$ cat src/rtl/mixcol_collect_if.sv
// -----------------------------------------------------------------------------
// mixcol_collect_if
//   Byte-in / column-out bundle between the ShiftRows/SubBytes stage, the
//   MixColumns collector and the downstream parallel-load byte shifter.
//
//   Optional feature macro: INV_MIXCOL_EN (adds the `dec` select line).
//
//   Signals
//     din       [7:0]        state byte from the upstream stage
//     din_valid              din carries a byte this cycle
//     bypass                 1 = final round, column passed through unmixed
//     col_clr                resync: discard partial column, zero counters
//     dec                    (INV_MIXCOL_EN only) 1 = InvMixColumns
//     pdin      [31:0]       completed column, [31:24] = first-received row
//     con_sel                one-cycle load strobe to the shifter
//     col_idx   [CNT_W-1:0]  column currently presented on pdin
//     last_col               high with con_sel for the last column of a block
//
//   Modports
//     master : upstream side (drives bytes and controls, observes results)
//     slave  : collector side (mixcol_collect)
// -----------------------------------------------------------------------------
interface mixcol_collect_if #(
  parameter int CNT_W = 2
);
  logic [7:0]       din;
  logic             din_valid;
  logic             bypass;
  logic             col_clr;
`ifdef INV_MIXCOL_EN
  logic             dec;
`endif
  logic [31:0]      pdin;
  logic             con_sel;
  logic [CNT_W-1:0] col_idx;
  logic             last_col;

  modport master (
`ifdef INV_MIXCOL_EN
    output dec,
`endif
    output din, din_valid, bypass, col_clr,
    input  pdin, con_sel, col_idx, last_col
  );

  modport slave (
`ifdef INV_MIXCOL_EN
    input  dec,
`endif
    input  din, din_valid, bypass, col_clr,
    output pdin, con_sel, col_idx, last_col
  );
endinterface

$ cat src/rtl/mixcol_collect.sv
// -----------------------------------------------------------------------------
// mixcol_collect
//   Byte-serial MixColumns front end for the 8-bit AES datapath. Collects the
//   four bytes of one state column, then presents MixColumns(column) (or the
//   raw column in the final round) on pdin together with a one-cycle con_sel
//   load strobe for the downstream parallel-load/serial-unload shifter.
//   Tracks the column position within the 128-bit block.
//
//   Optional feature macro: INV_MIXCOL_EN
//     Defined   : bus.dec selects InvMixColumns {0e,0b,0d,09}, sampled with
//                 bypass at column completion. No extra latency.
//     Undefined : forward MixColumns only, no dec line.
//
//   Parameters
//     NCOLS : columns per AES block; col_idx wraps after NCOLS-1
//     CNT_W : width of col_idx (2**CNT_W >= NCOLS)
//
//   Ports
//     clk   : rising-edge clock
//     rst_n : synchronous active-low reset, clears every register
//     bus   : mixcol_collect_if.slave (byte input, column output, controls)
//
//   Timing
//     4th byte accepted at edge N -> con_sel = 1 and pdin valid in cycle N+1.
//     pdin holds until the next column completes. A new column may stream in
//     during the con_sel cycle (staging and output registers are separate).
// -----------------------------------------------------------------------------
module mixcol_collect #(
  parameter int NCOLS = 4,
  parameter int CNT_W = 2
) (
  input logic           clk,
  input logic           rst_n,
  mixcol_collect_if.slave bus
);

  localparam logic [CNT_W-1:0] LAST_IDX = CNT_W'(NCOLS - 1);

  // ---------------------------------------------------------------------------
  // GF(2^8) helpers
  // ---------------------------------------------------------------------------
  function automatic logic [7:0] xtime(input logic [7:0] x);
    return {x[6:0], 1'b0} ^ (x[7] ? 8'h1b : 8'h00);
  endfunction

  function automatic logic [7:0] mul3(input logic [7:0] x);
    return xtime(x) ^ x;
  endfunction

  // ---------------------------------------------------------------------------
  // State
  // ---------------------------------------------------------------------------
  logic [1:0]       bcnt;       // next slot to fill, 0 = row 0
  logic [23:0]      stage_q;    // rows 0..2 of the column being collected
  logic [31:0]      col_q;      // completed column a0..a3, a0 in [31:24]
  logic             byp_q;      // bypass sampled at completion
  logic             con_sel_q;
  logic             last_col_q;
  logic [CNT_W-1:0] col_idx_q;
`ifdef INV_MIXCOL_EN
  logic             dec_q;      // dec sampled at completion
`endif

  logic             complete;
  logic [CNT_W-1:0] col_idx_next;

  assign complete = bus.din_valid && (bcnt == 2'd3);

  // col_idx advances on the edge that ends a con_sel cycle, so during con_sel
  // it still names the column on pdin.
  always_comb begin
    col_idx_next = col_idx_q;
    if (con_sel_q)
      col_idx_next = (col_idx_q == LAST_IDX) ? '0 : col_idx_q + 1'b1;
  end

  // NOTE: sequential state uses non-blocking (<=) so every register samples
  // the pre-edge values; blocking here would create order-dependent races.
  always_ff @(posedge clk) begin
    if (!rst_n) begin
      // NOTE: the staging and column registers are reset like any other flop
      // because pdin must read 0 out of reset (MixColumns(0) = 0).
      bcnt       <= 2'd0;
      stage_q    <= '0;
      col_q      <= '0;
      byp_q      <= 1'b0;
      con_sel_q  <= 1'b0;
      last_col_q <= 1'b0;
      col_idx_q  <= '0;
`ifdef INV_MIXCOL_EN
      dec_q      <= 1'b0;
`endif
    end else if (bus.col_clr) begin
      // Resync wins over completion; an incoming byte is dropped and the
      // presented column stays on pdin.
      bcnt       <= 2'd0;
      con_sel_q  <= 1'b0;
      last_col_q <= 1'b0;
      col_idx_q  <= '0;
    end else begin
      con_sel_q  <= complete;
      last_col_q <= complete && (col_idx_next == LAST_IDX);
      col_idx_q  <= col_idx_next;
      if (bus.din_valid) begin
        bcnt <= bcnt + 2'd1;
        case (bcnt)
          2'd0:    stage_q[23:16] <= bus.din;
          2'd1:    stage_q[15:8]  <= bus.din;
          2'd2:    stage_q[7:0]   <= bus.din;
          default: begin
            // 4th byte bypasses staging and goes straight into the output
            // column together with rows 0..2.
            col_q <= {stage_q, bus.din};
            byp_q <= bus.bypass;
`ifdef INV_MIXCOL_EN
            dec_q <= bus.dec;
`endif
          end
        endcase
      end
    end
  end

  // ---------------------------------------------------------------------------
  // Column transform, combinational from the output register
  // ---------------------------------------------------------------------------
  logic [7:0]  a0, a1, a2, a3;
  logic [31:0] fwd_col;
  logic [31:0] mix_col;
  logic [31:0] pdin_c;

  assign a0 = col_q[31:24];
  assign a1 = col_q[23:16];
  assign a2 = col_q[15:8];
  assign a3 = col_q[7:0];

  assign fwd_col = {xtime(a0) ^ mul3(a1)  ^ a2        ^ a3,
                    a0        ^ xtime(a1) ^ mul3(a2)  ^ a3,
                    a0        ^ a1        ^ xtime(a2) ^ mul3(a3),
                    mul3(a0)  ^ a1        ^ a2        ^ xtime(a3)};

`ifdef INV_MIXCOL_EN
  // Inverse coefficients from the x, 2x, 4x, 8x xtime chain:
  //   9 = 8^1, b = 8^2^1, d = 8^4^1, e = 8^4^2
  logic [7:0] m2 [4];
  logic [7:0] m4 [4];
  logic [7:0] m8 [4];
  logic [7:0] av [4];
  logic [7:0] m9 [4];
  logic [7:0] mb [4];
  logic [7:0] md [4];
  logic [7:0] me [4];
  logic [31:0] inv_col;

  always_comb begin
    av = '{a0, a1, a2, a3};
    for (int i = 0; i < 4; i++) begin
      m2[i] = xtime(av[i]);
      m4[i] = xtime(m2[i]);
      m8[i] = xtime(m4[i]);
      m9[i] = m8[i] ^ av[i];
      mb[i] = m8[i] ^ m2[i] ^ av[i];
      md[i] = m8[i] ^ m4[i] ^ av[i];
      me[i] = m8[i] ^ m4[i] ^ m2[i];
    end
    inv_col = {me[0] ^ mb[1] ^ md[2] ^ m9[3],
               m9[0] ^ me[1] ^ mb[2] ^ md[3],
               md[0] ^ m9[1] ^ me[2] ^ mb[3],
               mb[0] ^ md[1] ^ m9[2] ^ me[3]};
  end

  assign mix_col = dec_q ? inv_col : fwd_col;
`else
  assign mix_col = fwd_col;
`endif

  // NOTE: every always_comb output gets a default first, so no path can leave
  // it unassigned and infer a latch.
  always_comb begin
    pdin_c = mix_col;
    if (byp_q)
      pdin_c = col_q;
  end

  assign bus.pdin     = pdin_c;
  assign bus.con_sel  = con_sel_q;
  assign bus.col_idx  = col_idx_q;
  assign bus.last_col = last_col_q;

endmodule

$ cat src/flat_wrapper.sv
// flat-port wrapper written by rule: the top's interface ports become plain ports
module mixcol_collect_flat 
#(
  parameter int NCOLS = 4,
  parameter int CNT_W = 2
)
  (clk, rst_n, bus_din, bus_din_valid, bus_bypass, bus_col_clr, bus_pdin, bus_con_sel, bus_col_idx, bus_last_col);
  mixcol_collect_if #(.CNT_W(CNT_W)) bus_i ();
  input logic clk;
  input logic rst_n;
  input wire logic [$bits(bus_i.din)-1:0] bus_din;
  input wire logic [$bits(bus_i.din_valid)-1:0] bus_din_valid;
  input wire logic [$bits(bus_i.bypass)-1:0] bus_bypass;
  input wire logic [$bits(bus_i.col_clr)-1:0] bus_col_clr;
  output wire logic [$bits(bus_i.pdin)-1:0] bus_pdin;
  output wire logic [$bits(bus_i.con_sel)-1:0] bus_con_sel;
  output wire logic [$bits(bus_i.col_idx)-1:0] bus_col_idx;
  output wire logic [$bits(bus_i.last_col)-1:0] bus_last_col;
  assign bus_i.din = bus_din;
  assign bus_i.din_valid = bus_din_valid;
  assign bus_i.bypass = bus_bypass;
  assign bus_i.col_clr = bus_col_clr;
  assign bus_pdin = bus_i.pdin;
  assign bus_con_sel = bus_i.con_sel;
  assign bus_col_idx = bus_i.col_idx;
  assign bus_last_col = bus_i.last_col;
  mixcol_collect #(.NCOLS(NCOLS), .CNT_W(CNT_W)) u_core (.clk(clk), .rst_n(rst_n), .bus(bus_i));
endmodule
$ cat config.mk
export PLATFORM = ihp-sg13g2
export DESIGN_NAME = mixcol_collect_flat
export DESIGN_NICKNAME = d
export VERILOG_FILES = /design/src/rtl/mixcol_collect_if.sv /design/src/rtl/mixcol_collect.sv /design/src/flat_wrapper.sv
export SDC_FILE = /design/constraint.sdc
export NUM_CORES = 1
export LEC_CHECK = 0
export ABC_AREA = 1
export BUFFER_PORTS_ARGS = -buffer_cell sg13g2_buf_1
export CAP_MARGIN = 20
export CELL_PAD_IN_SITES_DETAIL_PLACEMENT = 1
export CELL_PAD_IN_SITES_GLOBAL_PLACEMENT = 2
export CORE_MARGIN = 20
export CORE_UTILIZATION = 42
export CTS_CLUSTER_DIAMETER = 120
export DETAILED_ROUTE_END_ITERATION = 12
export PLACE_DENSITY_LB_ADDON = 0.1
export SLEW_MARGIN = 20
export SYNTH_ARGS = -nofsm -noshare
export SYNTH_HDL_FRONTEND = slang
export SYNTH_SLANG_ARGS = --single-unit
$ cat constraint.sdc
create_clock -name clk -period 1.5 [get_ports clk]
set_input_delay 0.15 -clock clk [delete_from_list [all_inputs] [get_ports clk]]
set_output_delay 0.15 -clock clk [all_outputs]
set_load 0.01 [all_outputs]
After elaboration in Yosys (flattened, before gate mapping)
Index checks and enable logic that the tools add are counted.
{"block": "word_totals", "ff_bits": 63, "in_bits": 13, "output_inout_bits": 36, "word_cells": 55}
{"block": "classes", "add_sub_neg": 2, "n_eq_ne": 5, "n_mux": 7, "bitwise": 23, "reduce_logical": 9}
{"cell": "$xor 8x8->8", "count": 20}
{"cell": "$mux 32", "count": 1}
{"cell": "$mux 5", "count": 4}
{"cell": "$reduce_and 3->1", "count": 4}
{"cell": "$eq 2x2->1 const B", "count": 4}
{"cell": "$add 2x1->2 const B", "count": 2}
{"cell": "$mux 2", "count": 2}
{"cell": "$not 1->1", "count": 3}
{"cell": "$reduce_or 3->1", "count": 1}
{"cell": "$eq 2x1->1 const B", "count": 1}
{"cell": "$logic_and 1x1->1", "count": 2}
{"cell": "$logic_not 2->1", "count": 1}
{"cell": "$reduce_or 2->1", "count": 1}

Depth between registers and ports, before layout
Gate-level depths: netlist of the first run.
{"block": "depth", "word_depth": 7, "mapped_depth": 9, "ltp_nobuf": 7}

Least setup slack after synthesis of the first run
No wires, ideal clock.
{"block": "synth_path", "path_type": "register to output", "startpoint": "register u_core.col_q[0]", "endpoint": "output bus_pdin[8]", "arrival_ns": 0.814, "required_time_ns": 1.350, "slack_ns": 0.536, "stages_incl_launch_ff": 7, "cell_sequence": "dfrbpq_1 > buf_16 > xnor2_1 > xnor2_1 > nand2b_1 > nand3_1 > nand2_1"}
{"block": "synth_between", "elab_chain_len": 3}
{"item": "start, declared", "line": "mixcol_collect.sv:55", "source": "logic [31:0] col_q;"}
{"item": "start signal, assigned", "line": "mixcol_collect.sv:113", "source": "col_q <= {stage_q, bus.din};"}
{"item": "$xor 8x8->8", "line": "mixcol_collect.sv:47", "source": "return xtime(x) ^ x;"}
{"item": "$xor 8x8->8", "line": "mixcol_collect.sv:139", "source": "a0 ^ a1 ^ xtime(a2) ^ mul3(a3),"}
{"item": "$mux 32", "line": "mixcol_collect.sv:181", "source": "if (byp_q)"}
{"item": "end, declared", "line": "flat_wrapper.sv:15", "source": "output wire logic [$bits(bus_i.pdin)-1:0] bus_pdin;"}
Every way passes these cells.

Worst setup path after layout of the first run
{"block": "layout_path", "startpoint": "register u_core.col_q[31]", "endpoint": "output bus_pdin[4]"}
{"block": "layout_between", "elab_chain_len": 7}
{"item": "$mux 5", "line": "mixcol_collect.sv:43", "source": "return {x[6:0], 1'b0} ^ (x[7] ? 8'h1b : 8'h00);"}
{"item": "$xor 8x8->8", "line": "mixcol_collect.sv:43"}
{"item": "$xor 8x8->8", "line": "mixcol_collect.sv:47"}
{"item": "$xor 8x8->8 (3 in series)", "line": "mixcol_collect.sv:140", "source": "mul3(a0) ^ a1 ^ a2 ^ xtime(a3)};"}
{"item": "$mux 32", "line": "mixcol_collect.sv:181"}
Every way passes these cells.

==> results of run 1 <==
-- Yosys cell counts (all sizes together) --
master	n
nor2	4
a22oi	21
tiehi	1
nand2b	4
o21ai	36
nand2	225
nor3	5
xor2	24
inv	71
a21oi	37
a21o	1
xnor2	97
nand3	45
buf	60
dfrbpq	63
-- stage by stage --
stage	worst slack, ns	hold WS (ns)	total power [mW]	setup TNS (ns)	instance area (um^2)
floorplan	0.536	0.257	2.40	0	9660
global placement	0.295	0.281	2.44	0	9560
detailed placement	0.256	0.284	2.44	0	9560
CTS	0.00260	0.0765	4.64	0	10300
global route	-0.00681	0.0851	4.74	-0.0136	10600
finish	0.0881	0.0825	4.61	0	10600
-- kinds of logic (layout without fill, tap and decap cells) --
family                    count (synthesis)  count (layout)  synth area share [%]
AOI/OAI and AO/OA                        95              95                  9.81
other                                     1              63                0.0788
buffers and inverters                   131             214                  13.9
xor gates and xnor gates                121             121                  19.1
and+or+nand+nor                         283             283                  23.6
DFF                                      63              63                  33.5
-- worst max-delay path: stages (launching register included) --
cell and delay [ns]:
dfrbpq_2 0.26, xnor2_1 0.26, xnor2_1 0.17, nand2_1 0.08
nand3_1 0.05, nand2_1 0.06, buf_1 0.10
-- state kept, by name, summed over array words and instances, names as in the netlist --
| name | count |
|---|---|
| u_core.bus.last_col | 1 |
| u_core.col_q | 32 |
| u_core.bus.con_sel | 1 |
| u_core.byp_q | 1 |
| u_core.bus.col_idx | 2 |
| u_core.bcnt | 2 |
| u_core.stage_q | 24 |
-- power by group through the flow --
stage | Clock [mW] | Sequential, mW | Combinational [mW]
2_1_floorplan | 0 | 2.33 | 0.0748
5_1_grt | 2.29 | 2.31 | 0.133
6_report | 2.19 | 2.31 | 0.114
4_1_cts | 2.22 | 2.31 | 0.112
3_5_place_dp | 0 | 2.33 | 0.112
3_3_place_gp | 0 | 2.33 | 0.108
-- metal layers --
metal	global-route usage, %	vias up	wire length, um
Metal1	-	2432	-
Metal2	18.2	1942	10400
Metal3	11.9	53	8630
Metal4	0.0377	0	278
Metal5	0	-	0
-- worst paths after layout --
check                    startpoint                end  slack [ns]  depth (start not counted)
setup / recovery   u_core.col_q[31]        bus_pdin[4]        0.09                          6
hold / removal           bus_bypass       u_core.byp_q        0.08                          3
setup reg to reg     u_core.bcnt[1]    u_core.col_q[9]        0.38                          6
hold reg to reg   u_core.stage_q[6]  u_core.stage_q[6]        0.29                          2
-- layout make-up --
class                           count  area [um^2]  share of cell area [%]
Tie cell                           63          457                    4.31
Inverter                           71          392                    3.70
Timing Repair Buffer              125         1050                    9.92
Clock buffer                       17          749                    7.07
Clock inverter                      1         5.44                  0.0513
Multi-Input combinational cell    499         4840                    45.6
Sequential cell                    63         3110                    29.3
-- repair_timing --
item	4_1_cts	5_1_grt
setup buffers	3	18
pin swaps	3	19
hold buffers	0	0
endpoints found under the setup margin	9	28
resized for setup	3	28
endpoints found under the hold margin	0	0
-- cells in the final DEF, fill, tap and decap left out --
master    netlist  layout
nand3_1        45      45
dfrbpq_1       63      50
nand2b_1        4       4
nand2_1       221     220
a21o_1          1       1
buf_2          21      23
buf_1           7      94
nor3_1          4       4
buf_16          1      16
buf_4          14       3
xor2_1         24      24
tiehi           1      63
inv_2           1       3
xnor2_1        97      97
a21oi_1        37      37
buf_8          17       6
dfrbpq_2        0      13
nor3_2          1       1
nand2_2         4       5
inv_1          70      69
o21ai_1        36      36
a22oi_1        21      21
nor2_1          4       4
==> results by group, run 1 <==
Synth
  • Seq/Total Area, Yosys: 33.5%
  • Leading area contributor after synthesis: dfrbpq_1
  • #FFs+latches synth: 63
  • Synthesized area: 9210 um^2
  • Mapped Cells: 694
  • Unique cell type count in the Yosys netlist: 22
  • Yosys warns: 1
  • Top cell type's share of synthesized area: 33.5%
  • Synth area leaders: dfrbpq_1 34%, nand2_1 17%, xnor2_1 15%, nand3_1 4.4%, buf_8 4.4%
  • Avg Cell Area, Syn: 13.3 um^2

Pwr
  • Clock share of power: 47.4%
  • Pleak: 632 nW
  • Sequential power share: 50.1%
  • Sw Pwr: 0.680 mW
  • Internal: 3.93 mW
  • Max VDD drop: 8.28 mV
  • Comb power frac: 2.5%
  • Pwr Density: 435 nW/um^2
  • Sw Ratio: 14.8%

Global route
  • Number of global-route vias before repair: 4695
  • Initial antenna violation count: 0
  • Gr ovfl total: 0
  • Total global-route track usage: 7.36%
  • First-pass GRT wire length: 30.6 mm
  • Largest net degree at the start of global routing: 17

Floorplan
  • Io pins: 49
  • Die height: 188 um
  • Die area: 35400 um^2
  • Tapcells: 0
  • Die width: 188 um
  • Core footprint: 21200 um^2
  • Starting density of the core: 43.4%
  • Row count: 38

Final layout
  • Share of layout cells above drive strength 1: 8.34%
  • Nets: 853
  • Area added between synthesis and finish: 15.2%
  • Antenna fix cells: 0
  • Core Util, Final: 49.9%
  • Layout fillers: 1575
  • Post-Layout Cell Count: 839

Routing
  • Vias per inst: 5.28
  • Starting DRC count in detailed routing: 160
  • Antenna-violating nets left: 0
  • Drt total wl: 19.3 mm
  • Drt wl/cell: 23.0 um
  • First drt pass iteration count: 4
  • Drc violations: 0
  • Via Count: 4427

Status
  • Status: finished, violations left
  • Failing checks: max-fanout violations

Clock network
  • CTS root buf: buf_8
  • Cts bufs inserted: 17
  • H-tree lvl count: 4
  • CTS tree: built
  • Clock Tree Buf Depth: 2
  • Clock sink total: 63
  • Worst-path clk slew: 0.03 ns
  • Clk Latency, worst-skew pair: 0.29 ns

Critical path
  • Setup CP Type: reg -> out
  • CP Capture Type: primary output
  • CP required: 1.35 ns
  • CP Max Fanout: 8
  • Worst setup SP type: register
  • Crit path DAT: 1.26 ns

STA
  • Fmax: 708 MHz
  • Relative slew slack: 88.6%
  • Max Slew Vio Count: 0
  • Final setup vio count: 0
  • Tmin final: 1.41 ns
  • Tightest Pin Transition: 0.285 ns
  • Final hold violations: 0
  • Clock Skew: 0.00438 ns
  • Fin crit share: 94.1%
  • Max-fanout violation count: 1

Worst hold path
  • Hold Path Class: in -> reg

Placement
  • Routability Congestion: 0.510
  • DP HPWL: 15.7 mm
  • Port Buffers: 48
  • Dpl cells: 800

Run
  • Max Cap Violations: 0
Power figures use the tool's default switching activity.
==> run 2, diff against run 1 <==
--- a/config.mk
+++ b/config.mk
@@ -5,13 +5,13 @@
 export SDC_FILE = /design/constraint.sdc
 export NUM_CORES = 1
 export LEC_CHECK = 0
-export ABC_AREA = 1
+export ABC_AREA = 0
 export BUFFER_PORTS_ARGS = -buffer_cell sg13g2_buf_1
 export CAP_MARGIN = 20
 export CELL_PAD_IN_SITES_DETAIL_PLACEMENT = 1
 export CELL_PAD_IN_SITES_GLOBAL_PLACEMENT = 2
 export CORE_MARGIN = 20
-export CORE_UTILIZATION = 42
+export CORE_UTILIZATION = 44
 export CTS_CLUSTER_DIAMETER = 120
 export DETAILED_ROUTE_END_ITERATION = 12
 export PLACE_DENSITY_LB_ADDON = 0.1
==> run 2 against run 1 <==
Net effect: the flow still finishes with violations (max-fanout violations); via count decreased by 36%; non-clock buffer count decreased by 20; sequential cell count stayed put; total power fell by 21%; area after synthesis down 17%; clock power is 42% lower; die area shrank 17%; count of clock-buffer cells in the layout did not move; sequential share of layout area up 6.4 points; hold slack lost 0.051 ns; critical path depth increased by 1; critical endpoint is now bus_pdin[7].
==> results by group, run 2 <==
Clock network
  • Clock sink total: 63
  • CTS root buf: buf_4
  • Cts bufs inserted: 17
  • Clk Latency, worst-skew pair: 0.33 ns
  • CTS tree: built
  • Worst-path clk slew: 0.03 ns
  • H-tree lvl count: 4
  • Clock Tree Buf Depth: 2

Final layout
  • Area added between synthesis and finish: 14.4%
  • Commonest cells after routing, fill and taps aside: 91 x xnor2_1, 80 x buf_1, 63 x tiehi, 59 x and2_1, 57 x mux2_1
  • Regs by FF count: u_core.col_q: 32 flops, u_core.stage_q: 24 flops
  • Reg with most FFs: u_core.col_q
  • Most common cell after layout, fill and taps aside: xnor2_1
  • Core Util, Final: 51.6%
  • Post-Layout Cell Count: 557
  • Max reg flops: 32
  • Layout fillers: 1168
  • Share of layout cells above drive strength 1: 11.1%
  • Nets: 571
  • Antenna fix cells: 0
  • Fin area: 8730 um^2

Placement
  • Routability Congestion: 0.471
  • Post-Place Setup Slack: 0.260 ns
  • Post-Place Cell Area: 8070 um^2
  • DP HPWL: 10.5 mm
  • Port Buffers: 48
  • Dpl cells: 521

Critical path
  • Worst r2r path cells: 5
  • R2R Path End: u_core.col_q[7]
  • Setup CP Type: reg -> out
  • Reg2reg start: u_core.bcnt[0]
  • Worst setup SP type: register
  • Reg2reg setup slack: 0.33 ns
  • Crit path DAT: 1.26 ns
  • CP Capture Type: primary output
  • CP Max Fanout: 5
  • CP required: 1.35 ns

Synth
  • Mapped Cells: 422
  • Unique cell type count in the Yosys netlist: 20
  • Seq/Total Area, Yosys: 40.5%
  • Dominant synthesized flop cell: dfrbpq_1
  • Top cell type's share of synthesized area: 40.5%
  • Avg Cell Area, Syn: 18.1 um^2
  • Post-synthesis mux area share: 13.8%
  • Synth area leaders: dfrbpq_1 40%, xnor2_1 17%, mux2_1 14%, and2_1 7.0%, xor2_1 4.4%
  • Yosys warns: 1
  • Xor/xnor cell area share of the yosys netlist: 21.7%
  • Commonest cells in the netlist: 91 x xnor2_1, 63 x dfrbpq_1, 59 x and2_1, 57 x mux2_1, 34 x nand2_1
  • #FFs+latches synth: 63
  • Synthesized area: 7630 um^2
  • Simple-gate share of the synthesized area: 11.6%
  • Leading area contributor after synthesis: dfrbpq_1
  • Count leader, synth: xnor2_1
  • Compound-Gate Fraction of Synth Area: 3.69%
  • Largest family of logic cells by synthesized area: XOR/XNOR gates

Routing
  • Drt wl/cell: 23.8 um
  • Via Count: 2827
  • Starting DRC count in detailed routing: 62
  • Drt total wl: 13.3 mm
  • Vias per inst: 5.08
  • Antenna-violating nets left: 0
  • First drt pass iteration count: 4
  • Drc violations: 0

Floorplan
  • Core footprint: 16900 um^2
  • Tapcells: 0
  • Starting density of the core: 45.1%
  • Io pins: 49
  • Row count: 34
  • Die height: 172 um
  • Die area: 29500 um^2
  • Die width: 172 um

Status
  • Status: finished, violations left
  • Failing checks: max-fanout violations

Pwr
  • Max VDD drop: 5.07 mV
  • Pleak: 500 nW
  • Pwr Density: 418 nW/um^2
  • Pwr Total: 3.65 mW

Run
  • Max Cap Violations: 0

STA
  • Final worst setup slack: 0.0880 ns
  • Final setup vio count: 0
  • Relative slew slack: 87.9%
  • Fin crit share: 94.1%
  • Tmin final: 1.41 ns
  • Final hold violations: 0
  • Tightest Pin Transition: 0.302 ns
  • Unrepaired setup endpoints after global routing: true
  • Fmax: 708 MHz
  • Max Slew Vio Count: 0
  • Max-fanout violation count: 1
  • Clock Skew: 0.00441 ns
  • Hold_ws: 0.0316 ns
  • Sum Neg Setup Slack: 0 ns

Global route
  • Initial antenna violation count: 0
  • Gr ovfl total: 0
  • Number of global-route vias before repair: 3132
  • Total global-route track usage: 6.38%
  • First-pass GRT wire length: 20.8 mm
  • Largest net degree at the start of global routing: 17

Worst hold path
  • Hold endpoint: u_core.bcnt[0]
  • Worst hold start: bus_din_valid
  • Hold Path Stages: 3
  • Hold Path Class: in -> reg
run 2: cell count changes after synthesis, sizes merged, moves of 3 or more:
cell and change:
a22oi -21, a21oi -37, buf -10, o21ai -5, inv -70, nand2b -3, nand2 -191, nor2b +3
nand3 -45, xnor2 -6, nor3 -4, mux2 +58, and2 +59
run 2: layout make-up:
cell class | instances | area [um^2] | share of cell area, %
clock buffers | 17 | 392 | 4.49
clock inverters | 1 | 5.44 | 0.0624
inverters | 1 | 5.44 | 0.0624
multi-input cells | 307 | 3870 | 44.4
flip-flops and latches | 63 | 3120 | 35.7
tie cells | 63 | 457 | 5.24
repair buffers | 105 | 876 | 10.0
run 2: power breakdown:
part           internal, mW  switching, mW  total, mW
clock                 0.804          0.454       1.26
sequential             2.29        0.00585       2.30
combinational        0.0350         0.0566     0.0916
run 2: worst max-delay path by stage:
stage,startpoint,to
6_report,u_core.col_q[15],bus_pdin[7]
5_1_grt,u_core.col_q[23],bus_pdin[17]
4_1_cts,u_core.col_q[15],bus_pdin[19]
3_5_place_dp,bus_din_valid,u_core.col_q[7]
3_3_place_gp,bus_din_valid,u_core.col_q[7]
2_1_floorplan,u_core.col_q[7],bus_pdin[12]
run 2: worst max-delay path, stage by stage (launching register included):
cell      delay, ns
dfrbpq_2       0.21
buf_8          0.09
buf_1          0.07
xnor2_1        0.10
xnor2_1        0.11
xnor2_1        0.11
o21ai_1        0.12
buf_1          0.12
run 2: logic make-up after synthesis:
group,after synthesis
and+or+nand+nor,104
xor gates and xnor gates,114
other,1
DFF,63
AOI/OAI and AO/OA,31
buffers and inverters,51
muxes,58
run 2: routing by layer:
metal	GRT usage [%]	vias up	routed length (um)	share of wire, %
Metal1	-	1586	-	-
Metal2	15.0	1229	6910	52
Metal3	11.0	12	6260	47
Metal4	0	0	89	0.67
Metal5	0	-	0	0
run 2: repair_timing:
action,in CTS,in global routing
hold buffers,0,0
cloned,0,0
resized for setup,6,27
endpoints found under the setup margin,17,28
setup buffers,3,15
pin swaps,4,20
==> run 3, diff against run 2 <==
--- a/config.mk
+++ b/config.mk
@@ -14,7 +14,8 @@
 export CORE_UTILIZATION = 44
 export CTS_CLUSTER_DIAMETER = 120
 export DETAILED_ROUTE_END_ITERATION = 12
-export PLACE_DENSITY_LB_ADDON = 0.1
+export MAX_ROUTING_LAYER = Metal4
+export PLACE_DENSITY = 0.87
 export SLEW_MARGIN = 20
 export SYNTH_ARGS = -nofsm -noshare
 export SYNTH_HDL_FRONTEND = slang
==> run 3 against run 2 <==
Net effect: the flow still finishes with violations (max-fanout violations); clock skew decreased by 0.0014 ns; global-route usage increased by 2.6 points; combinational power rose by 3.7%; clock power about the same; highest routed layer unchanged; largest cell class unchanged.
==> results by group, run 3 (same netlist as run 2, synthesis figures left out) <==
Pwr
  • Sequential power share: 62.6%
  • Pwr Density: 421 nW/um^2
  • Pleak: 500 nW
  • Max VDD drop: 5.27 mV
  • Comb power frac: 2.6%
  • Internal: 3.13 mW
  • Pwr Total: 3.67 mW
  • Clock share of power: 34.8%
  • Sw Ratio: 14.7%
  • Sw Pwr: 0.540 mW

Final layout
  • Area added between synthesis and finish: 14.3%
  • Most common cell after layout, fill and taps aside: xnor2_1
  • Antenna fix cells: 0
  • Commonest cells after routing, fill and taps aside: 91 x xnor2_1, 82 x buf_1, 63 x tiehi, 59 x and2_1, 57 x mux2_1
  • Share of layout cells above drive strength 1: 11.3%
  • Nets: 571
  • Regs by FF count: u_core.col_q: 32 flops, u_core.stage_q: 24 flops
  • Storage element area: 3120 um^2
  • Layout fillers: 1151
  • Fin area: 8720 um^2
  • Post-Layout Cell Count: 557
  • Max reg flops: 32
  • Reg with most FFs: u_core.col_q
  • Area occupied by multi-input gates: 3870 um^2

Critical path
  • CP required: 1.35 ns
  • Worst setup SP type: register
  • CP Capture Type: primary output
  • Slowest CP cell: dfrbpq_2
  • Delay-heaviest family, CP: XOR/XNOR gates
  • Worst Path Buf+Inv: 2
  • CP max stage delay: 0.21 ns
  • Crit path DAT: 1.27 ns
  • CP Max Fanout: 5
  • Worst-path cell chain: buf_1 -> xnor2_1 -> xnor2_1 -> xnor2_1 -> o21ai_1 -> buf_1
  • Setup CP Type: reg -> out
  • Most used cell along the critical path: xnor2_1

Clock network
  • Clock Tree Buf Depth: 2
  • H-tree lvl count: 4
  • Clk Latency, worst-skew pair: 0.33 ns
  • CTS root buf: buf_4
  • Clock sink total: 63
  • Worst-path clk slew: 0.03 ns
  • CTS tree: built
  • Cts bufs inserted: 17

STA
  • Tightest Pin Transition: 0.326 ns
  • Fin crit share: 94.5%
  • Clock Skew: 0.00297 ns
  • Tmin final: 1.42 ns
  • Relative slew slack: 87.0%
  • Max-fanout violation count: 1
  • Fmax: 706 MHz
  • Final hold violations: 0
  • Final setup vio count: 0
  • Unrepaired setup endpoints after global routing: true
  • Max Slew Vio Count: 0

Floorplan
  • Row count: 34
  • Die height: 172 um
  • Core footprint: 16900 um^2
  • Die width: 172 um
  • Io pins: 49
  • Die area: 29500 um^2
  • Starting density of the core: 45.1%
  • Tapcells: 0

Routing
  • Via Count: 2874
  • First drt pass iteration count: 4
  • Routed wl Metal3: 6.18 mm
  • Drc violations: 0
  • Starting DRC count in detailed routing: 104
  • Vias per inst: 5.16
  • WL Metal4: 115 um
  • Antenna-violating nets left: 0
  • Drt total wl: 13.7 mm
  • Drt wl/cell: 24.7 um
  • WL Metal2: 7.44 mm

Placement
  • Post-Place Cell Area: 8080 um^2
  • Dpl cells: 517
  • Port Buffers: 48
  • DP HPWL: 10.6 mm
  • Routability Congestion: 0.602

Status
  • Failing checks: max-fanout violations
  • Status: finished, violations left

Global route
  • Largest net degree at the start of global routing: 17
  • Initial antenna violation count: 0
  • Number of global-route vias before repair: 3213
  • First-pass GRT wire length: 21.3 mm
  • Total global-route track usage: 9.00%
  • Gr ovfl total: 0

Worst hold path
  • Hold Path Class: in -> reg

Run
  • Max Cap Violations: 0
## run 3: area by class of cell
| cell class | instances | area share [%] |
|---|---|---|
| timing repair buffer | 105 | 9.88 |
| clock buffer | 17 | 4.49 |
| tie | 63 | 5.24 |
| multi-input combinational | 307 | 44.4 |
| inverter | 1 | 0.0624 |
| clock inverter | 1 | 0.0624 |
| sequential | 63 | 35.8 |
## run 3: layer usage
layer	GRT usage [%]	up-vias	part of all wire, %
Metal1	-	1592	-
Metal2	15.7	1264	54
Metal3	10.7	18	45
Metal4	0	0	0.84
Metal5	-	-	0
## run 3: path summary, 6_finish.rpt
path                                         to  slack [ns]        startpoint  depth (start not counted)
worst min register to register   u_core.bcnt[0]        0.34    u_core.bcnt[0]                          2
worst max-delay path               bus_pdin[19]        0.08  u_core.col_q[15]                          6
worst min-delay path             u_core.bcnt[0]        0.03     bus_din_valid                          3
worst max register to register  u_core.col_q[6]        0.34    u_core.bcnt[0]                          5
## run 3: worst min-delay path: cells and delay by family
kind                   cells  cell delay (ns)
XOR/XNOR                   1             0.08
buffers and inverters      1             0.07
AND/OR/NAND/NOR            1             0.03
## run 3: per-stage QoR
stage,setup slack [ns],setup TNS [ns],util (%),hold WS (ns)
after floorplan,0.472,0,-,0.264
final,0.0831,0,51.6,0.0339
after CTS,0.000389,0,50.6,0.0203
after global placement,0.256,0,47.8,0.324
after global routing,-0.0414,-0.125,51.6,0.0255
after detailed placement,0.220,0,47.8,0.321
## run 3: what timing repair did
| item | in CTS | in global routing |
|---|---|---|
| endpoints found under the hold margin | 0 | 0 |
| pin swaps | 6 | 14 |
| endpoints found under the setup margin | 19 | 31 |
| setup buffers | 9 | 13 |
| resized for setup | 3 | 30 |
| hold buffers | 0 | 0 |
## run 3: power groups by stage
stage	logic, mW	registers [mW]	clock network (mW)
after floorplan	0.0627	2.32	0
after global placement	0.0899	2.32	0
after detailed placement	0.0917	2.32	0
after CTS	0.0928	2.30	1.30
after global routing	0.107	2.30	1.36
final	0.0950	2.30	1.28
